File: src/rtl/count_seq_ctrl.sv
// count_seq_ctrl: sequences a 4-bit counter through a programmed number of count passes per start.
//   clk      system clock, shared with the counter
//   r        asynchronous active-high reset
//   start    run request, accepted in IDLE or ERR
//   passes   passes per run, 0 = 2**WIDTH_P
//   stop_val terminal counter value for each pass
//   hold     pause: counter disabled, watchdog frozen
//   abort    cancel from any non-IDLE state
//   q_in     counter Q[3:0]
//   cnt_r    counter preset request (counter goes to 4'hF)
//   EC       counter enable, active-low
//   busy     high in CLR/RUN
//   done     one-cycle pulse at end of the last pass
//   err      watchdog error, held until start or r
//   pass_cnt passes completed in the current/last run
module count_seq_ctrl #(
    parameter int WIDTH_P  = 8,
    parameter int WDOG_LIM = 16
) (
    input  logic               clk,
    input  logic               r,
    input  logic               start,
    input  logic [WIDTH_P-1:0] passes,
    input  logic [3:0]         stop_val,
    input  logic               hold,
    input  logic               abort,
    input  logic [3:0]         q_in,
    output logic               cnt_r,
    output logic               EC,
    output logic               busy,
    output logic               done,
    output logic               err,
    output logic [WIDTH_P-1:0] pass_cnt
);
    localparam int WW = (WDOG_LIM > 1) ? $clog2(WDOG_LIM) : 1;
    typedef enum logic [1:0] {IDLE, CLR, RUN, ERR} state_t;
    state_t             state, state_nx;
    logic [WW-1:0]      wdog;
    logic [WIDTH_P-1:0] passes_q, pass_inc;
    logic [3:0]         stop_q;
    logic               kill, accept, match, last;
    assign pass_inc = pass_cnt + WIDTH_P'(1);
    assign kill     = abort && state != IDLE;
    assign accept   = start && !kill && (state == IDLE || state == ERR);
    // a match only counts while the counter is actually enabled this edge
    assign match    = state == RUN && !EC && q_in == stop_q;
    // wraps modulo 2**WIDTH_P, so passes=0 ends after the full 2**WIDTH_P passes
    assign last     = pass_inc == passes_q;
    always_comb begin
        state_nx = state;
        if (kill) state_nx = IDLE;
        else if (accept) state_nx = CLR;
        else if (state == CLR) state_nx = RUN;
        else if (match) state_nx = last ? IDLE : CLR;
        else if (state == RUN && !EC && wdog == WW'(WDOG_LIM - 1)) state_nx = ERR;
    end
    // outputs are registered from the next state so they line up with it
    always_ff @(posedge clk or posedge r) begin
        if (r) begin
            state    <= IDLE;
            cnt_r    <= 1'b1;
            EC       <= 1'b1;
            busy     <= 1'b0;
            done     <= 1'b0;
            err      <= 1'b0;
            pass_cnt <= '0;
            wdog     <= '0;
            passes_q <= '0;
            stop_q   <= '0;
        end else begin
            state <= state_nx;
            cnt_r <= state_nx == CLR;
            EC    <= !(state_nx == RUN && !hold);
            busy  <= state_nx == CLR || state_nx == RUN;
            done  <= match && last && !kill;
            err   <= state_nx == ERR;
            if (accept) begin
                passes_q <= passes;
                stop_q   <= stop_val;
                pass_cnt <= '0;
            end else if (match && !kill) begin
                pass_cnt <= pass_inc;
            end
            if (state == CLR) wdog <= '0;
            else if (state == RUN && !EC && !match) wdog <= wdog + WW'(1);
        end
    end
endmodule

File: config.mk
export PLATFORM = asap7
export DESIGN_NAME = count_seq_ctrl
export DESIGN_NICKNAME = d
export VERILOG_FILES = /design/src/rtl/count_seq_ctrl.sv
export SDC_FILE = /design/constraint.sdc
export NUM_CORES = 1
export LEC_CHECK = 0
export BUFFER_PORTS_ARGS = -buffer_cell BUFx2_ASAP7_75t_R
export CORE_MARGIN = 3
export CORE_UTILIZATION = 51
export CORNER = WC
export DETAILED_ROUTE_END_ITERATION = 10
export PLACE_DENSITY = 0.87
export SLEW_MARGIN = 20
export SYNTH_ARGS = -nofsm -noshare
export SYNTH_HDL_FRONTEND = slang
export SYNTH_SLANG_ARGS = --single-unit
File: constraint.sdc
# times in ps, capacitances in fF
create_clock -name clk -period 470 [get_ports clk]
set_input_delay 70.5 -clock clk [delete_from_list [all_inputs] [get_ports clk]]
set_output_delay 70.5 -clock clk [all_outputs]
set_load 10 [all_outputs]
==> metrics.yaml, run 1 <==
cts-root-buf: "BUFx2"
yosysWarningCount: 1
wl_um: 495
rows: 25
ctsHoldBuffers: 0
syn_avg_cell_area_um2: 0.146
yosys-top-cells-count: "DFFASRHQNx1, INVx1, NAND2x1"
min_period_over_period_pct: 98.0
max-cap-violations: 0
fillers: 252
viasPerCell: 5.66
power.share.combinational_pct: 41.0
endpoint_kind: "flip-flop"
port_buffers: 33
grt_usage_pct: 3.51
cts.sinks: 31
final.hold.worst_slack_ps: 19.4
place_area_um2: 32.0
maxSlewViolCount: 0
setup_viol: 0
setup.worst_path.class: "flip-flop to flip-flop"
drive_gt1_share_pct: 40.5
layout.nets: 284
synth.area.top_cells: "DFFASRHQNx1, OA21x2, NAND2x1, AO21x1, XNOR2x2"
p_switching_w: 0.0000721
worstSkewPairLatency_ps: 76
layout.cells.non_filler: 314
netSwitchingFraction_pct: 38.0
wire_per_inst_um: 1.58
grt_pass1_vias: 1652
synth_async_sr_flop_share_pct: 100
ir_worst_vdd_uv: 1230
worstMarginPinSlew_ps: 203
syn-cell-area_um2: 26.2
power_frac_seq_pct: 38.5
synth.most_common_cell: "DFFASRHQNx1"
power.density_mw_per_mm2: 5750
final_area_um2: 33.0
status: "finished, final reports clean"
cts_tree: "built"
yosysTopAreaCellShare_pct: 44.8
yosysTopAreaCell: "DFFASRHQNx1"
fp.coreArea_um2: 48.1
dp_hpwl_um: 409
power_frac_clock_pct: 20.5
yosysUniqueCellTypes: 27
dr_wl_m3_um: 217
setup.worst_path.start_class: "flip-flop"
synth_flop_cell: "DFFASRHQNx1"
cts_buffers: 5
cts_buffer_depth: 2
detail_route.first_pass.iterations: 2
gp_congestion: 0.500
worstPathRequired_ps: 518
grt_overflow: 0
dieArea_um2: 173
dp_slack_ps: 15.2
grt_max_degree: 32
initial_utilization_pct: 54.5
die_height_um: 13.2
hold_viol: 0
fin_skew_ps: 7.38
route.detailed.drc: 0
path_clk_slew_ps: 46
crit_fanout: 5
synthCells: 180
io_pins: 34
ant_nets: 0
power.internal_w: 0.000117
drt-m2-wl_um: 187
die_width_um: 13.2
max_freq_mhz: 2170
dp_cells: 303
setup_slack_ps: 9.40
wl_m4_um: 60
grt_pass1_wl_um: 793
crit_arrival_ps: 508
synth-seq-cells: 31
syn2layout_area_growth_pct: 25.8
period_needed_ps: 461
htree_levels: 2
yosysSeqAreaShare_pct: 44.8
leakagePower_nw: 333
utilization_pct: 68.5
slew_headroom_pct: 36.5
vias: 1777
n_antenna_cell: 0
drtIter0Drc: 87
hp-class: "input pin to flip-flop"
## kinds of logic after synthesis
kind of cell / share of synthesized area [%]
buf+inv: 6.40
compound gates: 16.9
simple gates: 22.9
other cells: 0.167
flops: 44.8
xor+xnor: 8.79
## cell type report
class	count	area [um2]	area share, %
multi-input cells	119	12.8	38.7
flip-flops and latches	31	11.8	35.6
repair buffers	54	3.99	12.1
well taps	50	1.46	4.42
tie cells	31	1.36	4.11
inverters	21	0.933	2.83
clock buffers	7	0.642	1.95
clock inverters	1	0.0875	0.265
## metrics by stage
stage               power, W  TNS, ps
finish              0.000190        0
global route        0.000197   -0.124
CTS                 0.000191        0
global placement    0.000152        0
detailed placement  0.000153        0
floorplan           0.000139    -5.32
## state kept, by name (all words and copies together), names as in the netlist
register	count
wdog	4
busy	1
passes_q	8
stop_q	4
err	1
done	1
EC	1
state	2
pass_cnt	8
cnt_r	1
## power groups by stage
stage / sequential (W) / combinational [W] / clock (W)
final: 0.0000731 / 0.0000778 / 0.0000388
after global routing: 0.0000740 / 0.0000819 / 0.0000413
after CTS: 0.0000732 / 0.0000784 / 0.0000392
after detailed placement: 0.0000747 / 0.0000782 / 0
after global placement: 0.0000743 / 0.0000774 / 0
after floorplan: 0.0000730 / 0.0000660 / 0
## final timing paths
kind | slack, ps | startpoint | endpoint | cells past startpoint
max in group asynchronous | 332 | r | cnt_r$_DFF_PP1_ | 2
worst max register to register | 9 | pass_cnt[0]$_DFFE_PP0P_ | busy$_DFF_PP0_ | 8
worst max-delay path | 9 | pass_cnt[0]$_DFFE_PP0P_ | busy$_DFF_PP0_ | 8
min in group asynchronous | 37 | r | stop_q[3]$_DFFE_PP0P_ | 2
worst min-delay path | 19 | hold | EC$_DFF_PP1_ | 3
worst min register to register | 107 | passes_q[7]$_DFFE_PP0P_ | passes_q[7]$_DFFE_PP0P_ | 2
## placed cells by master, fill, tap and decap left out, types with 6 or more instances in the layout
cell / n
BUFx2: 56
DFFASRHQNx1: 31
TIEHIx1: 31
INVx1: 20
NAND2x1: 20
OA21x2: 19
AO21x1: 12
AND3x1: 10
OAI21x1: 7
OR2x2: 6
OR3x1: 6
XNOR2x2: 6
## layer usage
| layer | GRT usage [%] | part of all wire, % | vias to the layer above |
|---|---|---|---|
| M6 | 0 | 0 | 0 |
| M1 | - | - | 714 |
| M3 | 6.07 | 44 | 79 |
| M5 | 1.99 | 6.1 | 0 |
| M4 | 2.07 | 12 | 22 |
| M2 | 7.21 | 38 | 962 |
| M7 | 0 | 0 | - |
## worst max-delay path, stage by stage (launching register included)
cell         delay (ps)
DFFASRHQNx1         105
BUFx3                43
OR4x1                70
XOR2x2               47
AOI21x1              17
AND3x1               42
AO21x2               43
OR2x2                35
OA21x2               31
## what timing repair did
action,4_1_cts,5_1_grt
gates resized for setup,0,2
setup endpoints to repair,0,5
setup buffers,0,3
(Power assumes the default switching activity.)
==> run 2: changes to the inputs <==
==> constraint.sdc (replaced) <==
# times in ps, capacitances in fF
create_clock -name clk -period 470 [get_ports clk]
set_input_delay 0 -clock clk [delete_from_list [all_inputs] [get_ports clk]]
set_output_delay 0 -clock clk [all_outputs]
set_load 10 [all_outputs]
==> metrics.yaml, run 2 (synthesis results as in run 1) <==
multiInputGateArea_um2: 12.8  # unchanged
slowest_delay_ps: 107  # about the same
grt_overflow: 0  # unchanged
fin_setup_tns_ps: 0  # unchanged
crit_chain: "OR5x1 -> BUFx3 -> XNOR2x2 -> AND3x1 -> AO21x2 -> OR2x2 -> OA21x2"
initial_utilization_pct: 54.5  # unchanged
grt_pass1_vias: 1910  # +16%
drive_gt1_share_pct: 48.2  # +7.7 points
layout.nets: 323  # +14%
fillers: 232  # -7.9%
layout_common_cells: "BUFx2, DFFASRHQNx1, TIEHIx1"
place_area_um2: 32.1  # +0.23%
grt_pass1_wl_um: 902  # +14%
period_needed_ps: 464  # +3.47 ps
cts_tree: "built"
worstPathRequired_ps: 515  # -3 ps
slowest_stage: "DFFASRHQNx1"
slew_headroom_pct: 36.4  # -0.16 points
power.density_mw_per_mm2: 5450  # -5.2%
worstMarginPinSlew_ps: 204  # +0.522 ps
dp_hpwl_um: 411  # +0.56%
dp_cells: 304  # +0.33%
wl_um: 554  # +12%
hold_viol: 0  # unchanged
dieArea_um2: 173  # unchanged
n_antenna_cell: 0  # unchanged
rows: 25  # unchanged
utilization_pct: 74.5  # +5.9 points
cts-root-buf: "BUFx2"
syn2layout_area_growth_pct: 36.7
viasPerCell: 5.62  # -0.64%
cts_buffers: 5  # unchanged
route.detailed.drc: 0  # unchanged
cts_buffer_depth: 2  # unchanged
fin_skew_ps: 6.87  # -0.517 ps
cts.sinks: 31  # unchanged
dr_wl_m3_um: 261  # +20%
final.hold.worst_slack_ps: 3.08  # -16.3 ps
rr_startpoint: "pass_cnt[2]$_DFFE_PP0P_"
setup.worst_path.class: "flip-flop to flip-flop"
final_common_cell: "BUFx2"
hp-class: "input pin to flip-flop"
crit_fanout: 3  # -2
setup.worst_path.start_class: "flip-flop"
htree_levels: 2  # unchanged
seq_area_um2: 11.8  # unchanged
wl_m4_um: 74  # +23%
crit_arrival_ps: 509  # about the same
gp_congestion: 0.490  # -1.9%
vias: 1985  # +12%
largestRegisters: "pass_cnt (8), passes_q (8)"
grt_max_degree: 32  # unchanged
fp.coreArea_um2: 48.1  # unchanged
maxSlewViolCount: 0  # unchanged
max-cap-violations: 0  # unchanged
grt_usage_pct: 4.02  # +0.51 points
ant_nets: 0  # unchanged
status: "finished, final reports clean"
ir_worst_vdd_uv: 1590  # +29%
drt-m2-wl_um: 191  # +2.1%
max_freq_mhz: 2150  # -0.75%
setup.worst_path.start: "pass_cnt[2]$_DFFE_PP0P_"
wire_per_inst_um: 1.57  # -0.45%
worstSkewPairLatency_ps: 74  # -2 ps
leakagePower_nw: 373  # +12%
detail_route.first_pass.iterations: 3  # +1
drtIter0Drc: 94  # +8.0%
path_clk_slew_ps: 44  # -2 ps
min_period_over_period_pct: 98.7  # +0.74 points
io_pins: 34  # unchanged
die_width_um: 13.2  # unchanged
layout.cells.non_filler: 353  # +12%
setup_viol: 0  # unchanged
port_buffers: 33  # unchanged
rsz0062_at_grt: "true"
min_from: "hold"
endpoint_kind: "flip-flop"
final_area_um2: 35.8  # +8.7%
die_height_um: 13.2  # unchanged
[run 2: changes by cell type in the layout (fill, tap and decap cells not counted), sizes merged]
| cell | before | now |
|---|---|---|
| BUF | 61 | 101 |
| INV | 22 | 21 |
[run 2: cell type report]
| class | count | area share [%] |
|---|---|---|
| multi-input cells | 119 | 35.6 |
| tie cells | 31 | 3.78 |
| well taps | 50 | 4.07 |
| flip-flops and latches | 31 | 32.8 |
| inverters | 21 | 2.60 |
| repair buffers | 93 | 19.2 |
| clock buffers | 8 | 1.99 |
[run 2: path summary, 6_finish.rpt]
kind	cells past startpoint	to	slack, ps
setup reg to reg	7	busy$_DFF_PP0_	6
hold reg to reg	2	passes_q[5]$_DFFE_PP0P_	107
min in group asynchronous	4	stop_q[2]$_DFFE_PP0P_	20
hold / removal	5	EC$_DFF_PP1_	3
max in group asynchronous	4	cnt_r$_DFF_PP1_	348
setup / recovery	7	busy$_DFF_PP0_	6
[run 2: per-stage QoR]
step | worst slack, ps | power, W
3_3_place_gp | 14.8 | 0.000152
5_1_grt | -6.68 | 0.000203
2_1_floorplan | -5.32 | 0.000139
6_report | 5.92 | 0.000195
4_1_cts | 5.41 | 0.000194
3_5_place_dp | 14.2 | 0.000153
[run 2: power breakdown]
part	leakage, nW	total (W)	internal, W	switching, W
clock	10.8	0.0000380	0.0000186	0.0000194
sequential	69.8	0.0000724	0.0000620	0.0000103
combinational	292	0.0000850	0.0000418	0.0000430
total	373	0.000195	0.000122	0.0000727
[run 2: routing by layer]
metal / share of wire, % / global-route usage, % / vias to the layer above
M1: - / - / 791
M7: 0 / 0 / -
M2: 34 / 7.91 / 1046
M6: 0 / 0 / 0
M3: 47 / 7.64 / 127
M4: 13 / 2.23 / 21
M5: 4.9 / 1.90 / 0
[run 2: timing repair]
item | 4_1_cts | 5_1_grt
setup buffers | 0 | 7
resized for setup | 0 | 4
endpoints found under the hold margin | 44 | 4
endpoints found under the setup margin | 0 | 6
hold buffers | 30 | 4
[run 2: critical path: cells and delay by family, from the launching register on]
family | cells | cell delay [ps]
AND/OR/NAND/NOR | 3 | 169
AO/OA/AOI/OAI | 2 | 75
XOR/XNOR | 1 | 43
buffers and inverters | 1 | 40
flip-flops | 1 | 107
